`src/rtl/id_ex_stage.sv`:
```
// ID/EX pipeline register with writeback bypass, load-use bubble insertion,
// hold/flush handling and a saturating bubble counter.
module id_ex_stage #(
    parameter int DATA_WIDTH = 32,
    parameter int ADDR_WIDTH = 5,
    parameter int CTRL_WIDTH = 16
) (
    input  logic                  clk,
    input  logic                  rstn,
    input  logic                  id_valid,
    input  logic [DATA_WIDTH-1:0] id_pc,
    input  logic [DATA_WIDTH-1:0] id_imm,
    input  logic [ADDR_WIDTH-1:0] id_rs1_addr,
    input  logic [ADDR_WIDTH-1:0] id_rs2_addr,
    input  logic [ADDR_WIDTH-1:0] id_rd_addr,
    input  logic                  id_rs1_used,
    input  logic                  id_rs2_used,
    input  logic [DATA_WIDTH-1:0] id_rs1_data,
    input  logic [DATA_WIDTH-1:0] id_rs2_data,
    input  logic [CTRL_WIDTH-1:0] id_ctrl,
    input  logic                  id_mem_read,
    input  logic                  id_reg_write,
    input  logic                  wb_write_en,
    input  logic [ADDR_WIDTH-1:0] wb_write_addr,
    input  logic [DATA_WIDTH-1:0] wb_write_data,
    input  logic                  flush,
    input  logic                  hold,
    output logic                  ex_valid,
    output logic                  ex_mem_read,
    output logic                  ex_reg_write,
    output logic [DATA_WIDTH-1:0] ex_pc,
    output logic [DATA_WIDTH-1:0] ex_imm,
    output logic [DATA_WIDTH-1:0] ex_rs1_data,
    output logic [DATA_WIDTH-1:0] ex_rs2_data,
    output logic [ADDR_WIDTH-1:0] ex_rs1_addr,
    output logic [ADDR_WIDTH-1:0] ex_rs2_addr,
    output logic [ADDR_WIDTH-1:0] ex_rd_addr,
    output logic [CTRL_WIDTH-1:0] ex_ctrl,
    output logic                  id_stall,
    output logic [31:0]           bubble_cnt
);

    typedef struct packed {
        logic                  valid;
        logic                  mem_read;
        logic                  reg_write;
        logic [DATA_WIDTH-1:0] pc;
        logic [DATA_WIDTH-1:0] imm;
        logic [DATA_WIDTH-1:0] rs1_data;
        logic [DATA_WIDTH-1:0] rs2_data;
        logic [ADDR_WIDTH-1:0] rs1_addr;
        logic [ADDR_WIDTH-1:0] rs2_addr;
        logic [ADDR_WIDTH-1:0] rd_addr;
        logic [CTRL_WIDTH-1:0] ctrl;
    } ex_t;

    ex_t         ex_q, ex_d;
    logic [31:0] cnt_q, cnt_d;

    logic                  wb_live;
    logic                  id_hit1, id_hit2, ex_hit1, ex_hit2;
    logic [DATA_WIDTH-1:0] op1, op2;
    logic                  lu;

    // x0 is hardwired, so a writeback to it never forwards
    assign wb_live = wb_write_en && (wb_write_addr != '0);
    assign id_hit1 = wb_live && (wb_write_addr == id_rs1_addr);
    assign id_hit2 = wb_live && (wb_write_addr == id_rs2_addr);
    assign ex_hit1 = wb_live && (wb_write_addr == ex_q.rs1_addr);
    assign ex_hit2 = wb_live && (wb_write_addr == ex_q.rs2_addr);

    assign op1 = id_hit1 ? wb_write_data : id_rs1_data;
    assign op2 = id_hit2 ? wb_write_data : id_rs2_data;

    assign lu = ex_q.valid && ex_q.mem_read && (ex_q.rd_addr != '0) &&
                id_valid &&
                ((id_rs1_used && (id_rs1_addr == ex_q.rd_addr)) ||
                 (id_rs2_used && (id_rs2_addr == ex_q.rd_addr)));

    assign id_stall = hold || (lu && !flush);

    always_comb begin
        ex_d  = ex_q;
        cnt_d = cnt_q;
        if (flush) begin
            ex_d = '0;
        end else if (hold) begin
            if (ex_hit1) ex_d.rs1_data = wb_write_data;
            if (ex_hit2) ex_d.rs2_data = wb_write_data;
        end else if (lu) begin
            ex_d = '0;
            if (cnt_q != 32'hFFFF_FFFF) cnt_d = cnt_q + 32'd1;
        end else begin
            ex_d.valid     = id_valid;
            ex_d.mem_read  = id_valid && id_mem_read;
            ex_d.reg_write = id_valid && id_reg_write;
            ex_d.pc        = id_pc;
            ex_d.imm       = id_imm;
            ex_d.rs1_data  = op1;
            ex_d.rs2_data  = op2;
            ex_d.rs1_addr  = id_rs1_addr;
            ex_d.rs2_addr  = id_rs2_addr;
            ex_d.rd_addr   = id_rd_addr;
            ex_d.ctrl      = id_ctrl;
        end
    end

    always_ff @(posedge clk or negedge rstn) begin
        if (!rstn) begin
            ex_q  <= '0;
            cnt_q <= '0;
        end else begin
            ex_q  <= ex_d;
            cnt_q <= cnt_d;
        end
    end

    assign ex_valid     = ex_q.valid;
    assign ex_mem_read  = ex_q.mem_read;
    assign ex_reg_write = ex_q.reg_write;
    assign ex_pc        = ex_q.pc;
    assign ex_imm       = ex_q.imm;
    assign ex_rs1_data  = ex_q.rs1_data;
    assign ex_rs2_data  = ex_q.rs2_data;
    assign ex_rs1_addr  = ex_q.rs1_addr;
    assign ex_rs2_addr  = ex_q.rs2_addr;
    assign ex_rd_addr   = ex_q.rd_addr;
    assign ex_ctrl      = ex_q.ctrl;
    assign bubble_cnt   = cnt_q;

endmodule

```
`config.mk`:
```
export PLATFORM = ihp-sg13g2
export DESIGN_NAME = id_ex_stage
export DESIGN_NICKNAME = d
export VERILOG_FILES = /design/src/rtl/id_ex_stage.sv
export SDC_FILE = /design/constraint.sdc
export NUM_CORES = 1
export LEC_CHECK = 0
export BUFFER_PORTS_ARGS = -buffer_cell sg13g2_buf_2
export CAP_MARGIN = 20
export CELL_PAD_IN_SITES_DETAIL_PLACEMENT = 0
export CELL_PAD_IN_SITES_GLOBAL_PLACEMENT = 1
export CORE_ASPECT_RATIO = 0.75
export CORE_UTILIZATION = 40
export CTS_CLUSTER_DIAMETER = 50
export CTS_CLUSTER_SIZE = 4
export DETAILED_ROUTE_END_ITERATION = 6
export PLACE_DENSITY = 0.95
export SYNTH_ARGS = -nofsm -noshare
export SYNTH_HDL_FRONTEND = slang
export SYNTH_SLANG_ARGS = --single-unit
```
`constraint.sdc`:
```
create_clock -name clk -period 3 [get_ports clk]
set_clock_uncertainty 0.05 [all_clocks]
set_input_delay 0.3 -clock clk [delete_from_list [all_inputs] [get_ports clk]]
set_output_delay 0.3 -clock clk [all_outputs]
set_load 0.02 [all_outputs]
```
=== Yosys cells after proc, flatten, opt, wreduce, memory -nomap -nowiden ===
Index checks and enable logic that the tools add are counted.

* Logic and storage cells: 54
* Register bits: 194
* Output and inout bits: 195
* Bits of input ports: 206

* Equality and inequality tests: 10
* Reductions and logical operators: 20
* Add/sub/neg operators: 1
* Muxes and demuxes: 9
* Bitwise logic cells: 2

{| class="wikitable"
|+ Operators by type and width
! operator !! count
|-
| 2-to-1 mux 162 bit || 2
|-
| 2-to-1 mux 32 bit || 4
|-
| 2-to-1 mux 67 bit || 1
|-
| 2-to-1 mux 64 bit || 1
|-
| adder 32 x 1 -> 32 bit, second input constant || 1
|-
| inequality test 32 bit, second input constant || 1
|-
| 2-to-1 mux 31 bit || 1
|-
| equality test 5 bit || 6
|-
| logical AND 1 bit || 14
|-
| nonzero test 5 bit || 2
|-
| inequality test 3 x 2 -> 1 bit, second input constant || 2
|-
| AND reduction 4 bit || 1
|-
| logical OR 1 bit || 2
|-
| inequality test 2 bit, second input constant || 1
|-
| inverter 1 bit || 2
|-
| zero test 1 bit || 1
|}

=== Logic depth before layout (Yosys ltp) ===
Gate-level depths: netlist (run 1).

* Word-level depth: 7
* Gate-level depth with buffers: 11
* Mapped depth without buffers: 6

=== Worst setup path before layout (run 1) ===
OpenSTA, ideal clock, no wires.

* Path kind: in2out
* Start point: input port id_rs1_addr[1]
* End point: output port id_stall
* Slack: 1,366 ps
* Stages on the path: 8
* Arrival: 1,284 ps
* Path through: xor2_1 -> nor4_1 -> a22oi_1 -> buf_2 -> or2_1 -> buf_4 -> buf_1 -> o21ai_1

* Longest elaborated chain between the ends: 6

{| class="wikitable"
|+ Ends and longest elaborated chain
! item !! line !! source
|-
| start: declaration || 13 || <nowiki>input logic [ADDR_WIDTH-1:0] id_rs1_addr,</nowiki>
|-
| equality test 5 bit || 77 || <nowiki>((id_rs1_used && (id_rs1_addr == ex_q.rd_addr)) ||</nowiki>
|-
| logical AND 1 bit || 77 ||
|-
| logical OR 1 bit || 77 ||
|-
| logical AND 1 bit || 76 || <nowiki>id_valid &&</nowiki>
|-
| logical AND 1 bit || 80 || <nowiki>assign id_stall = hold || (lu && !flush);</nowiki>
|-
| logical OR 1 bit || 80 ||
|-
| end: declaration || 39 || <nowiki>output logic id_stall,</nowiki>
|}

Every way passes these cells.

=== Worst setup path in the final report (run 1) ===
* Start point: register ex_q (netlist bit ex_rd_addr[3])
* End point: register ex_q (netlist bit ex_rs2_data[8])

* Longest elaborated chain between the ends: 7
* Elaborated cells on any way between the ends: 12
* Those cells by class: eq/ne: 2; mux: 3; reduce/logical: 7

{| class="wikitable"
|+ Ends and longest elaborated chain
! item !! line !! source
|-
| start: declaration || 57 || <nowiki>ex_t ex_q, ex_d;</nowiki>
|-
| start signal: assignment || 110 || <nowiki>ex_q <= '0;</nowiki>
|-
| start signal: assignment || 113 || <nowiki>ex_q <= ex_d;</nowiki>
|-
| equality test 5 bit, or another cell as far along || 77 ||
|-
| logical AND 1 bit (on tied branches) || 77, 75, 78 ||
|-
| logical OR 1 bit / logical AND 1 bit (equally long branches) || 77, 75 ||
|-
| logical AND 1 bit * || 76 ||
|-
| 2-to-1 mux 162 bit * || 90 || <nowiki>end else if (lu) begin</nowiki>
|-
| 2-to-1 mux 64 bit * || 87 || <nowiki>end else if (hold) begin</nowiki>
|-
| 2-to-1 mux 162 bit * || 85 || <nowiki>if (flush) begin</nowiki>
|}

Mark *: on every way between the ends. The rest lies on a longest branch, timed or not.
A chain may end at the register's enable or synchronous reset.

==> impl_results.rst, run 1 <==
.. list-table::
   :header-rows: 1

   * - Metric
     - Value
   * - Area occupied by registers
     - around 9500 sq um
   * - Fraction of final layout cells with drive strength greater than 1
     - 30.4%
   * - Number of buffers on the longest clock path
     - 3
   * - Number of sinks handled by clock tree synthesis
     - 194
   * - Post-cts sizing count
     - 0
   * - Worst Hold Class
     - primary input to register
   * - Total inserted antenna cells
     - 0
   * - Critical path's largest stage delay
     - 0.33 ns
   * - Input/output buffers
     - 400
   * - Outcome
     - finished with violations
   * - Overall via count from detail_route
     - 8,881
   * - Post-detailed-placement half-perimeter wirelength
     - 38.9 mm
   * - Area delta synth->final
     - 31.5%
   * - Number of setup violations in the final report
     - 0
   * - Deepest level of the CTS H-tree
     - 5
   * - Horizontal die dimension
     - ~270 um
   * - Cell-internal power
     - 5.50 mW
   * - FILL cells
     - 2,262
   * - Relative slew slack
     - 78.3%
   * - Slew Limit Fails
     - 0
   * - Worst-margin pin slew
     - 0.543 ns
   * - Synthesized area
     - ~17,000 sq um
   * - Capturing element type of the critical path
     - register
   * - Remaining DRCs
     - 0
   * - Boundary Pins
     - 401
   * - Register clock-pin slew on the reported worst setup and hold paths
     - 0.03 ns
   * - Slowest cell on the critical path
     - sg13g2_a22oi_1
   * - Detailed Route WL
     - 47.0 mm
   * - Total iterations of the first detailed-routing run
     - 5
   * - Clock buffer count from CTS
     - 49
   * - Clock period minus worst slack
     - 2.34 ns
   * - Post-Route Hold Slack
     - 0.0482 ns
   * - Number of cells in the design after placement
     - around 1,500
   * - Final Wtd Congestion
     - between 0.6 and 0.7
   * - Clock tree from TritonCTS
     - done
   * - Most numerous cell types in the synthesized netlist
     - 194 x sg13g2_dfrbpq_1, 166 x sg13g2_o21ai_1, 163 x sg13g2_inv_1, 106 x sg13g2_nand2_1, 67 x sg13g2_nor3_1
   * - Post-CTS repair timing setup buffer count
     - 0
   * - Initial drt markers
     - around 500
   * - Depth of the most critical reg-to-reg path
     - 10
   * - Post-route non-filler standard cell count
     - 1,501
   * - Ys Warns
     - 1
   * - Count of state elements after synthesis
     - slightly below 200
   * - Power per Cell Area
     - 305 nW/um^2
   * - Unrepaired setup endpoints after global routing
     - no
   * - Share of synthesized area occupied by flip-flops and latches
     - 56.8%
   * - Most instantiated flip-flop cell in the synthesis netlist
     - sg13g2_dfrbpq_1
   * - Worst hold path stage count
     - 3
   * - Register share of total power
     - 55.6%
   * - Hold bufs inserted after CTS
     - 0
   * - Final number of hold-violating endpoints
     - 0
   * - Most used routing layer
     - Metal2
   * - Most area-hungry cell type in the Yosys netlist
     - sg13g2_dfrbpq_1
   * - Fraction of power spent switching nets
     - around 18%
   * - Post-layout power
     - 6.71 mW
   * - Crit start category
     - register
   * - Maximum number of pins on one net before global-route repair
     - 17
   * - Most common cell type on the critical path
     - sg13g2_buf_1
   * - Area of the die
     - 57,600 sq um
   * - Leftover overflow at the end of global routing
     - 0
   * - Post-detailed-route via-to-cell ratio
     - 5.92
   * - Effective utilization at floorplan
     - 40.9%
   * - Maximum VDD drop
     - 0.00436 V
   * - First-pass GRT wire length
     - 68.9 mm
   * - Number of instances in the synthesized netlist
     - 1,012
   * - Clock network fraction of total power
     - 35.5%
   * - Placeable core area
     - 41,000 sq um
   * - Final period util
     - between 70% and 80%
   * - Clock root cell
     - sg13g2_buf_8
   * - Net count after synthesis
     - 1,218
   * - Reported max-cap violation count
     - 0
   * - Max-fanout violation count
     - 1
   * - Distinct cell type count of the synthesized netlist
     - 28
   * - Accumulated negative setup slack
     - 0 ns
   * - Maximum net fanout on the critical path
     - 8
   * - Worst path arrival time
     - 2.52 ns
   * - Static power due to leakage
     - around 1300 nW
   * - Switching power total
     - 1.21 mW
   * - Total global routing track utilization
     - 10.4%
   * - Number of placement rows
     - 46
   * - Mean instance size in the synthesized netlist
     - 16.5 sq um
   * - Die boundary height
     - 212 um
   * - WS Path Type
     - register to register
   * - Share of the synthesized area in the top cell type
     - 56.8%
   * - Multi-input logic area
     - 5610 sq um
   * - Fraction of Metal3 tracks used by global routing
     - between 10% and 20%
   * - # nets final
     - 1,707
   * - Metal4 Track Usage GR
     - less than 1%
   * - ANT nets after route
     - 0
   * - Vias in the first global route
     - 9,200
   * - Most frequent cell after synthesis
     - sg13g2_dfrbpq_1
   * - CP Cell Sequence
     - xor2_1 -> nor4_1 -> a22oi_1 -> or2_1 -> buf_1 -> buf_1 -> buf_1 -> buf_1 -> a22oi_1 -> o21ai_1
   * - Cell types with the largest area share after synthesis
     - sg13g2_dfrbpq_1 57%, sg13g2_o21ai_1 9.0%, sg13g2_inv_1 5.3%
   * - Routed wirelength normalized by instance count
     - approximately 31 um
   * - Maximum clock frequency
     - 0.427 GHz
   * - Insertion delay to the later sink of the worst-skew pair
     - 0.37 ns
   * - Required time reported for the critical path endpoint
     - between 3 and 4 ns
   * - Number of tapcells
     - 0
   * - Logic gate share of total power
     - 8.9%
   * - Metal2 demand-to-capacity share in global routing
     - about a quarter
   * - Violated checks
     - fanout limit
   * - Initial antenna violation count
     - 0
routing by layer:
metal   up-vias  wire [um]
Metal3      264      21500
Metal5        -          3
Metal2     4162      23900
Metal4        2       1570
Metal1     4453          -
cells in the final DEF, fill, tap and decap left out:
master and count:
sg13g2_nor2_1 1, sg13g2_or2_1 4, sg13g2_dfrbpq_1 194, sg13g2_and4_1 3, sg13g2_nor4_2 3, sg13g2_buf_16 16
sg13g2_buf_1 117, sg13g2_and2_1 7, sg13g2_xnor2_1 39, sg13g2_nand4_1 19, sg13g2_buf_2 402, sg13g2_nor2_2 1
sg13g2_nand3_1 11, sg13g2_nor2b_2 1, sg13g2_nand3b_1 1, sg13g2_nor2b_1 2, sg13g2_nand2b_1 36, sg13g2_a21o_1 3
sg13g2_a22oi_1 65, sg13g2_xor2_1 21, sg13g2_nand2_1 106, sg13g2_mux2_1 1, sg13g2_nor3_1 67, sg13g2_o21ai_1 166
sg13g2_and3_1 4, sg13g2_nor4_1 13, sg13g2_buf_8 33, sg13g2_inv_1 165
state kept, by name, summed over array words and instances (netlist names):
name          cells
ex_rs1_addr       5
ex_rs2_data      32
ex_reg_write      1
ex_ctrl          16
ex_rs2_addr       5
ex_pc            32
ex_rd_addr        5
ex_valid          1
ex_rs1_data      32
ex_mem_read       1
ex_imm           32
bubble_cnt       32
path summary, 6_finish.rpt:
kind	startpoint	endpoint	slack, ns
min reg2reg	ex_ctrl[14]	ex_ctrl[14]	0.23
min in group asynchronous	rstn	ex_rs2_data[8]	0.29
max reg2reg	ex_rd_addr[3]	ex_rs2_data[8]	0.66
min	id_imm[21]	ex_imm[21]	0.05
max	ex_rd_addr[3]	ex_rs2_data[8]	0.66
max in group asynchronous	rstn	ex_imm[22]	1.86
power groups by stage:
stage | combinational (mW) | sequential, mW | clock, mW
after global routing | 0.645 | 3.74 | 2.52
final | 0.597 | 3.73 | 2.38
after detailed placement | 0.599 | 3.76 | 0
after CTS | 0.598 | 3.73 | 2.40
after global placement | 0.589 | 3.76 | 0
after floorplan | 0.190 | 3.83 | 0
cell type report:
class	instances	area share [%]
Clock buffer	49	6.83
Clock inverter	2	0.0494
Inverter	163	4.03
Multi-Input combinational cell	574	25.5
Sequential cell	194	43.2
Timing Repair Buffer	519	20.4
cell families (layout without fill, tap and decap cells):
group | after synthesis | after routing | share of synthesized area (%)
simple gates | 279 | 279 | 14.8
buf+inv | 244 | 733 | 9.71
compound gates | 234 | 234 | 13.4
flops | 194 | 194 | 56.8
xor+xnor | 60 | 60 | 5.20
mux | 1 | 1 | 0.108
through the flow:
| stage | utilization, % | cell area, sq um | setup WS (ns) |
|---|---|---|---|
| global route | 53.7 | 22000 | 0.447 |
| CTS | 53.7 | 22000 | 0.664 |
| finish | 53.7 | 22000 | 0.657 |
| floorplan | - | 16700 | 1.37 |
| detailed placement | 50.0 | 20500 | 0.596 |
| global placement | 50.0 | 20500 | 0.734 |
critical path: cells and delay by family (launching register included):
family	cells	cell delay, ns
buf+inv	4	0.83
flops	1	0.27
simple gates	2	0.39
xor+xnor	1	0.19
compound gates	3	0.49
No activity file was read; power rests on OpenSTA's default activity.
==> inputs of run 2 (changes only) <==
- CORE_UTILIZATION: 40 -> 38
- PLACE_DENSITY: 0.95 -> 0.93
- clock period: 3 -> 2.2 ns (I/O delays scaled with it)
==> run 2 against run 1 <==
The flow still finishes with violations (fanout limit). Sequential power grew 36%. Final cell count up 9.4%. Hold slack got worse by 0.022 ns. Utilization increased by 2.7 points. Global-route usage is 0.40 points higher. Worst setup slack got worse by 0.51 ns. Critical path type is now primary input to output pin.
==> impl_results.rst, run 2 (same netlist as run 1, synthesis figures left out) <==
.. list-table::
   :header-rows: 1

   * - Metric
     - Value
   * - Outcome
     - finished with violations
   * - Violated checks
     - fanout limit
   * - Die boundary height
     - 217 um
   * - Number of placement rows
     - 47
   * - Cell area after layout
     - approximately 24,000 sq um
   * - Number of sinks handled by clock tree synthesis
     - 194
   * - Slowest cell on the critical path
     - sg13g2_dlygate4sd3_1
   * - Final period util
     - 93.3%
   * - Multi-input logic area
     - approximately 5600 sq um
   * - Buf/Inv on CP
     - 5
   * - Initial antenna violation count
     - 0
   * - Crit start category
     - primary input
   * - Power per Cell Area
     - 385 nW/um^2
   * - Detailed Route WL
     - between 50 and 60 mm
   * - Capturing element type of the critical path
     - output pin
   * - Worst path arrival time
     - 1.78 ns
   * - Post-detailed-route via-to-cell ratio
     - 5.93
   * - Horizontal die dimension
     - roughly 280 um
   * - Maximum net fanout on the critical path
     - 5
   * - Accumulated negative setup slack
     - 0 ns
   * - ANT nets after route
     - 0
   * - Final number of hold-violating endpoints
     - 0
   * - First-pass GRT wire length
     - 75.2 mm
   * - Initial drt markers
     - 607
   * - Post-detailed-placement half-perimeter wirelength
     - 39.6 mm
   * - Area of the die
     - 60,100 sq um
   * - Clock period minus worst slack
     - just over 2 ns
   * - Routed wirelength normalized by instance count
     - 31.0 um
   * - Placeable core area
     - 43,000 sq um
   * - Critical path's largest stage delay
     - 0.38 ns
   * - Maximum clock frequency
     - 0.487 GHz
   * - Register clock-pin slew on the reported worst setup and hold paths
     - 0.03 ns
   * - Clock root cell
     - sg13g2_buf_8
   * - Vias in the first global route
     - 9,893
   * - Cell area after placement
     - roughly 21,000 sq um
   * - Remaining DRCs
     - 0
   * - Leftover overflow at the end of global routing
     - 0
   * - Unrepaired setup endpoints after global routing
     - no
   * - Clock buffer count from CTS
     - 49
   * - Overall via count from detail_route
     - 9,732
   * - Input/output buffers
     - 400
   * - Number of setup violations in the final report
     - 0
   * - Deepest level of the CTS H-tree
     - 5
   * - Commonest non-fill, non-tap cell in the layout
     - sg13g2_buf_2
   * - Boundary Pins
     - 401
   * - Max-fanout violation count
     - 1
   * - Relative slew slack
     - around 83%
   * - Most common cell type on the critical path
     - sg13g2_buf_2
   * - Required time reported for the critical path endpoint
     - 1.93 ns
   * - Fraction of final layout cells with drive strength greater than 1
     - 28.7%
   * - Number of tapcells
     - 0
   * - Static power due to leakage
     - between 1000 and 1500 nW
   * - WS Path Type
     - primary input to output pin
   * - Insertion delay to the later sink of the worst-skew pair
     - 0.37 ns
   * - Slew Limit Fails
     - 0
   * - Total inserted antenna cells
     - 0
   * - Area delta synth->final
     - 44.7%
   * - Maximum VDD drop
     - 0.00795 V
   * - FILL cells
     - between 2,000 and 2,500
   * - Clock tree from TritonCTS
     - done
   * - Number of buffers on the longest clock path
     - 3
   * - CP Cell Sequence
     - dlygate4sd3_1 -> buf_2 -> xor2_1 -> nor4_2 -> a22oi_1 -> buf_2 -> or2_2 -> buf_2 -> o21ai_1 -> buf_2
   * - Total global routing track utilization
     - 10.8%
   * - Post-CTS repair timing setup buffer count
     - 0
   * - Leading cell types in the layout, fill and taps excluded
     - 410 x sg13g2_buf_2, 194 x sg13g2_dfrbpq_1, 166 x sg13g2_o21ai_1
   * - Effective utilization at floorplan
     - between 30% and 40%
   * - Area occupied by registers
     - 9500 sq um
   * - Reported max-cap violation count
     - 0
   * - Worst Hold Class
     - primary input to register
   * - Dominant delay contributor by cell family on the critical path
     - buffers and inverters
   * - Total iterations of the first detailed-routing run
     - 4
   * - Maximum number of pins on one net before global-route repair
     - 17
   * - # nets final
     - 1,848
   * - Worst-margin pin slew
     - 0.422 ns
   * - Final Wtd Congestion
     - approximately 0.62
## run 2: cell types whose count changed in the layout (fill, tap and decap cells not counted), moves of 4 or more
| cell | delta |
|---|---|
| sg13g2_buf_2 | +8 |
| sg13g2_dlygate4sd3_1 | +121 |
| sg13g2_buf_8 | +4 |
| sg13g2_buf_1 | +8 |
## run 2: report_power, final
group          total, mW  switching, mW  internal (mW)
Clock               3.27           1.11           2.16
Combinational      0.974          0.520          0.454
Sequential          5.09         0.0856           5.01
Total               9.34           1.71           7.62
## run 2: per-stage QoR
step	cells	hold slack, ns	total power, mW	setup WS (ns)	utilization (%)
global placement	1468	0.221	5.94	0.176	48.2
finish	1642	0.0263	9.34	0.148	56.4
floorplan	1012	0.267	5.49	0.681	-
CTS	1641	0.00273	9.35	0.0672	56.3
global route	1642	0.00123	9.60	0.0132	56.4
detailed placement	1470	0.226	5.95	0.0582	48.2
## run 2: layout make-up
cell class                 count  share of cell area (%)
inverter                     163                    3.66
timing repair buffer         660                    27.6
clock buffer                  49                    6.21
multi-input combinational    574                    23.2
sequential                   194                    39.2
clock inverter                 2                  0.0449
## run 2: tightest hold or removal path: cells and delay by family
| family | cells | cell delay, ns |
|---|---|---|
| buffers and inverters | 2 | 0.13 |
| AOI/OAI and AO/OA | 1 | 0.07 |
## run 2: per-layer routing
metal   up-vias  routed length, um  global-route usage, %
Metal1     4732                  -                      -
Metal2     4573              26200                   26.8
Metal3      423              21800                   16.9
Metal4        4               2930                  0.647
Metal5        -                 15                      0
## run 2: timing repair
action                                  in CTS  in global routing
resized for setup                            0                  5
hold endpoints to repair                   135                  1
endpoints found under the setup margin       0                 32
hold buffers                               120                  1
## run 2: path summary, 6_finish.rpt
path	startpoint	end	slack, ns	depth (start not counted)
worst min-delay path	id_rs1_addr[0]	ex_rs1_addr[0]	0.03	3
worst max register to register	ex_rd_addr[2]	ex_ctrl[1]	0.21	10
worst min register to register	ex_ctrl[13]	ex_ctrl[13]	0.23	2
min in group asynchronous	rstn	bubble_cnt[26]	0.08	1
max in group asynchronous	rstn	bubble_cnt[7]	1.34	4
worst max-delay path	id_rs1_addr[4]	id_stall	0.15	10
==> inputs of run 3 (changes only) <==
- GPL_TIMING_DRIVEN: unset -> 0
==> run 3 against run 2 <==
The flow still finishes with violations (fanout limit). Sequential share of layout area down 0.78 points. First-iteration DRC count up 0.82%. Flip-flop and latch count unchanged. Combinational power up 5%. Critical path depth up 3. Largest cell class unchanged. Largest power group unchanged.
==> impl_results.rst, run 3 (same netlist as run 1, synthesis figures left out) <==
.. list-table::
   :header-rows: 1

   * - Metric
     - Value
   * - Outcome
     - finished with violations
   * - Violated checks
     - fanout limit
   * - Total iterations of the first detailed-routing run
     - 5
   * - Maximum net fanout on the critical path
     - 8
   * - WS Path Type
     - primary input to output pin
   * - Final Wtd Congestion
     - around 0.62
   * - Leading cell types in the layout, fill and taps excluded
     - 418 x sg13g2_buf_2, 189 x sg13g2_dfrbpq_1, 166 x sg13g2_o21ai_1
   * - Maximum clock frequency
     - 0.479 GHz
   * - Effective utilization at floorplan
     - 39.0%
   * - Fraction of final layout cells with drive strength greater than 1
     - 29.5%
   * - Worst path arrival time
     - 1.82 ns
   * - Origin of the worst setup path
     - id_rs2_addr[3]
   * - Number of setup violations in the final report
     - 0
   * - Dominant delay contributor by cell family on the critical path
     - buffers and inverters
   * - Final number of hold-violating endpoints
     - 0
   * - Number of tapcells
     - 0
   * - Power per Cell Area
     - 380 nW/um^2
   * - Number of buffers on the longest clock path
     - 3
   * - Clock tree from TritonCTS
     - done
   * - Final period util
     - 94.9%
   * - Number of cells in the design after placement
     - 1,500
   * - Post-route non-filler standard cell count
     - 1,684
   * - Clock buffer count from CTS
     - 49
   * - Boundary Pins
     - 401
   * - Accumulated negative setup slack
     - 0 ns
   * - Initial drt markers
     - 612
   * - Commonest non-fill, non-tap cell in the layout
     - sg13g2_buf_2
   * - Routed wirelength normalized by instance count
     - roughly 33 um
   * - Number of sinks handled by clock tree synthesis
     - 194
   * - Deepest level of the CTS H-tree
     - 5
   * - Unrepaired setup endpoints after global routing
     - no
   * - R2r startpoint
     - ex_rd_addr[3]
   * - Post-layout power
     - about 9.4 mW
   * - Post-detailed-placement half-perimeter wirelength
     - 42.1 mm
   * - Insertion delay to the later sink of the worst-skew pair
     - 0.38 ns
   * - FILL cells
     - 2,217
   * - Number of placement rows
     - 47
   * - Total global routing track utilization
     - a little under an eighth
   * - Crit start category
     - primary input
   * - Leftover overflow at the end of global routing
     - 0
   * - # nets final
     - 1,890
   * - Total inserted antenna cells
     - 0
   * - Maximum number of pins on one net before global-route repair
     - 17
   * - Area of the die
     - 60,100 sq um
   * - Maximum VDD drop
     - 0.0161 V
   * - Area delta synth->final
     - 47.8%
   * - Slowest cell on the critical path
     - sg13g2_dlygate4sd3_1
   * - First-pass GRT wire length
     - 80.5 mm
   * - Remaining DRCs
     - 0
   * - Horizontal die dimension
     - 277 um
   * - Initial antenna violation count
     - 0
   * - Input/output buffers
     - 394
   * - Placeable core area
     - ~43,000 sq um
   * - Final core utilization
     - 57.6%
   * - CP Cell Sequence
     - dlygate4sd3_1 -> buf_2 -> xor2_1 -> nor4_2 -> a22oi_1 -> buf_2 -> or2_1 -> buf_4 -> buf_8 -> buf_8 -> buf_8 -> o21ai_1 -> buf_2
   * - Critical path's largest stage delay
     - 0.37 ns
   * - Overall via count from detail_route
     - approximately 10,000
   * - Capturing element type of the critical path
     - output pin
   * - Relative slew slack
     - 79.2%
   * - Clock period minus worst slack
     - 2.09 ns
   * - Max-fanout violation count
     - 1
   * - Static power due to leakage
     - about 1400 nW
   * - Worst-margin pin slew
     - 0.522 ns
   * - ANT nets after route
     - 0
   * - Required time reported for the critical path endpoint
     - slightly below 2 ns
   * - Detailed Route WL
     - 55.9 mm
   * - Vias in the first global route
     - 9,880
   * - Reported max-cap violation count
     - 0
   * - Worst Hold Class
     - primary input to register
   * - Die boundary height
     - 217 um
   * - Buf/Inv on CP
     - 8
   * - Clock root cell
     - sg13g2_buf_8
   * - Worst Min Path Start
     - wb_write_data[29]
   * - Slew Limit Fails
     - 0
   * - Register clock-pin slew on the reported worst setup and hold paths
     - 0.03 ns
   * - Post-detailed-route via-to-cell ratio
     - 5.93
## run 3: cell types whose count changed in the layout (fill, tap and decap cells not counted), moves of 5 or more
cell                  delta
sg13g2_buf_1            +13
sg13g2_buf_2             +8
sg13g2_buf_4            +12
sg13g2_dfrbpq_1          -5
sg13g2_dfrbpq_2          +5
sg13g2_dlygate4sd3_1     +7
## run 3: area by class of cell
class / instances / area, sq um / share of cell area, %
clock inverter: 2 / 10.9 / 0.0440
multi-input combinational: 574 / 5650 / 22.8
timing repair buffer: 621 / 6430 / 26.0
sequential: 194 / 9510 / 38.4
inverter: 163 / 887 / 3.58
clock buffer: 49 / 1500 / 6.08
buffer: 81 / 757 / 3.06
## run 3: routing by layer
layer / global-route usage [%] / wire length [um] / up-vias
Metal1: - / - / 4819
Metal2: 29.2 / 28400 / 4747
Metal3: 19.1 / 24600 / 412
Metal4: 0.220 / 2800 / 4
Metal5: 0 / 14 / -
## run 3: through the flow
step                instance area (sq um)  setup WS, ns  hold slack (ns)
floorplan                           16700         0.681            0.267
global placement                    20300        -0.770            0.220
detailed placement                  21000        -0.301            0.225
CTS                                 24600       0.00731        0.0000291
global route                        24800       0.00406         -0.00283
finish                              24800         0.113           0.0431
## run 3: where the power goes
group | internal [mW] | switching, mW
Combinational | 0.471 | 0.550
Sequential | 5.01 | 0.0805
Clock | 2.16 | 1.13
## run 3: final timing paths
check	to	slack [ns]	cells after the start
max	id_stall	0.11	13
min	ex_rs1_data[29]	0.04	3
max reg2reg	bubble_cnt[15]	0.18	12
min reg2reg	ex_pc[16]	0.23	2
max in group asynchronous	ex_imm[23]	1.12	5
min in group asynchronous	ex_ctrl[10]	0.19	2
## run 3: worst min-delay path: stages
cell and delay (ns):
sg13g2_buf_2 0.06, sg13g2_nand2b_1 0.08, sg13g2_o21ai_1 0.07
## run 3: repair_timing
item | CTS | global route
hold endpoints to repair | 145 | 3
setup buffers | 1 | 4
pin swaps | 2 | 3
cloned | 0 | 0
endpoints found under the setup margin | 21 | 25
gates resized for setup | 12 | 11
hold buffers | 127 | 2
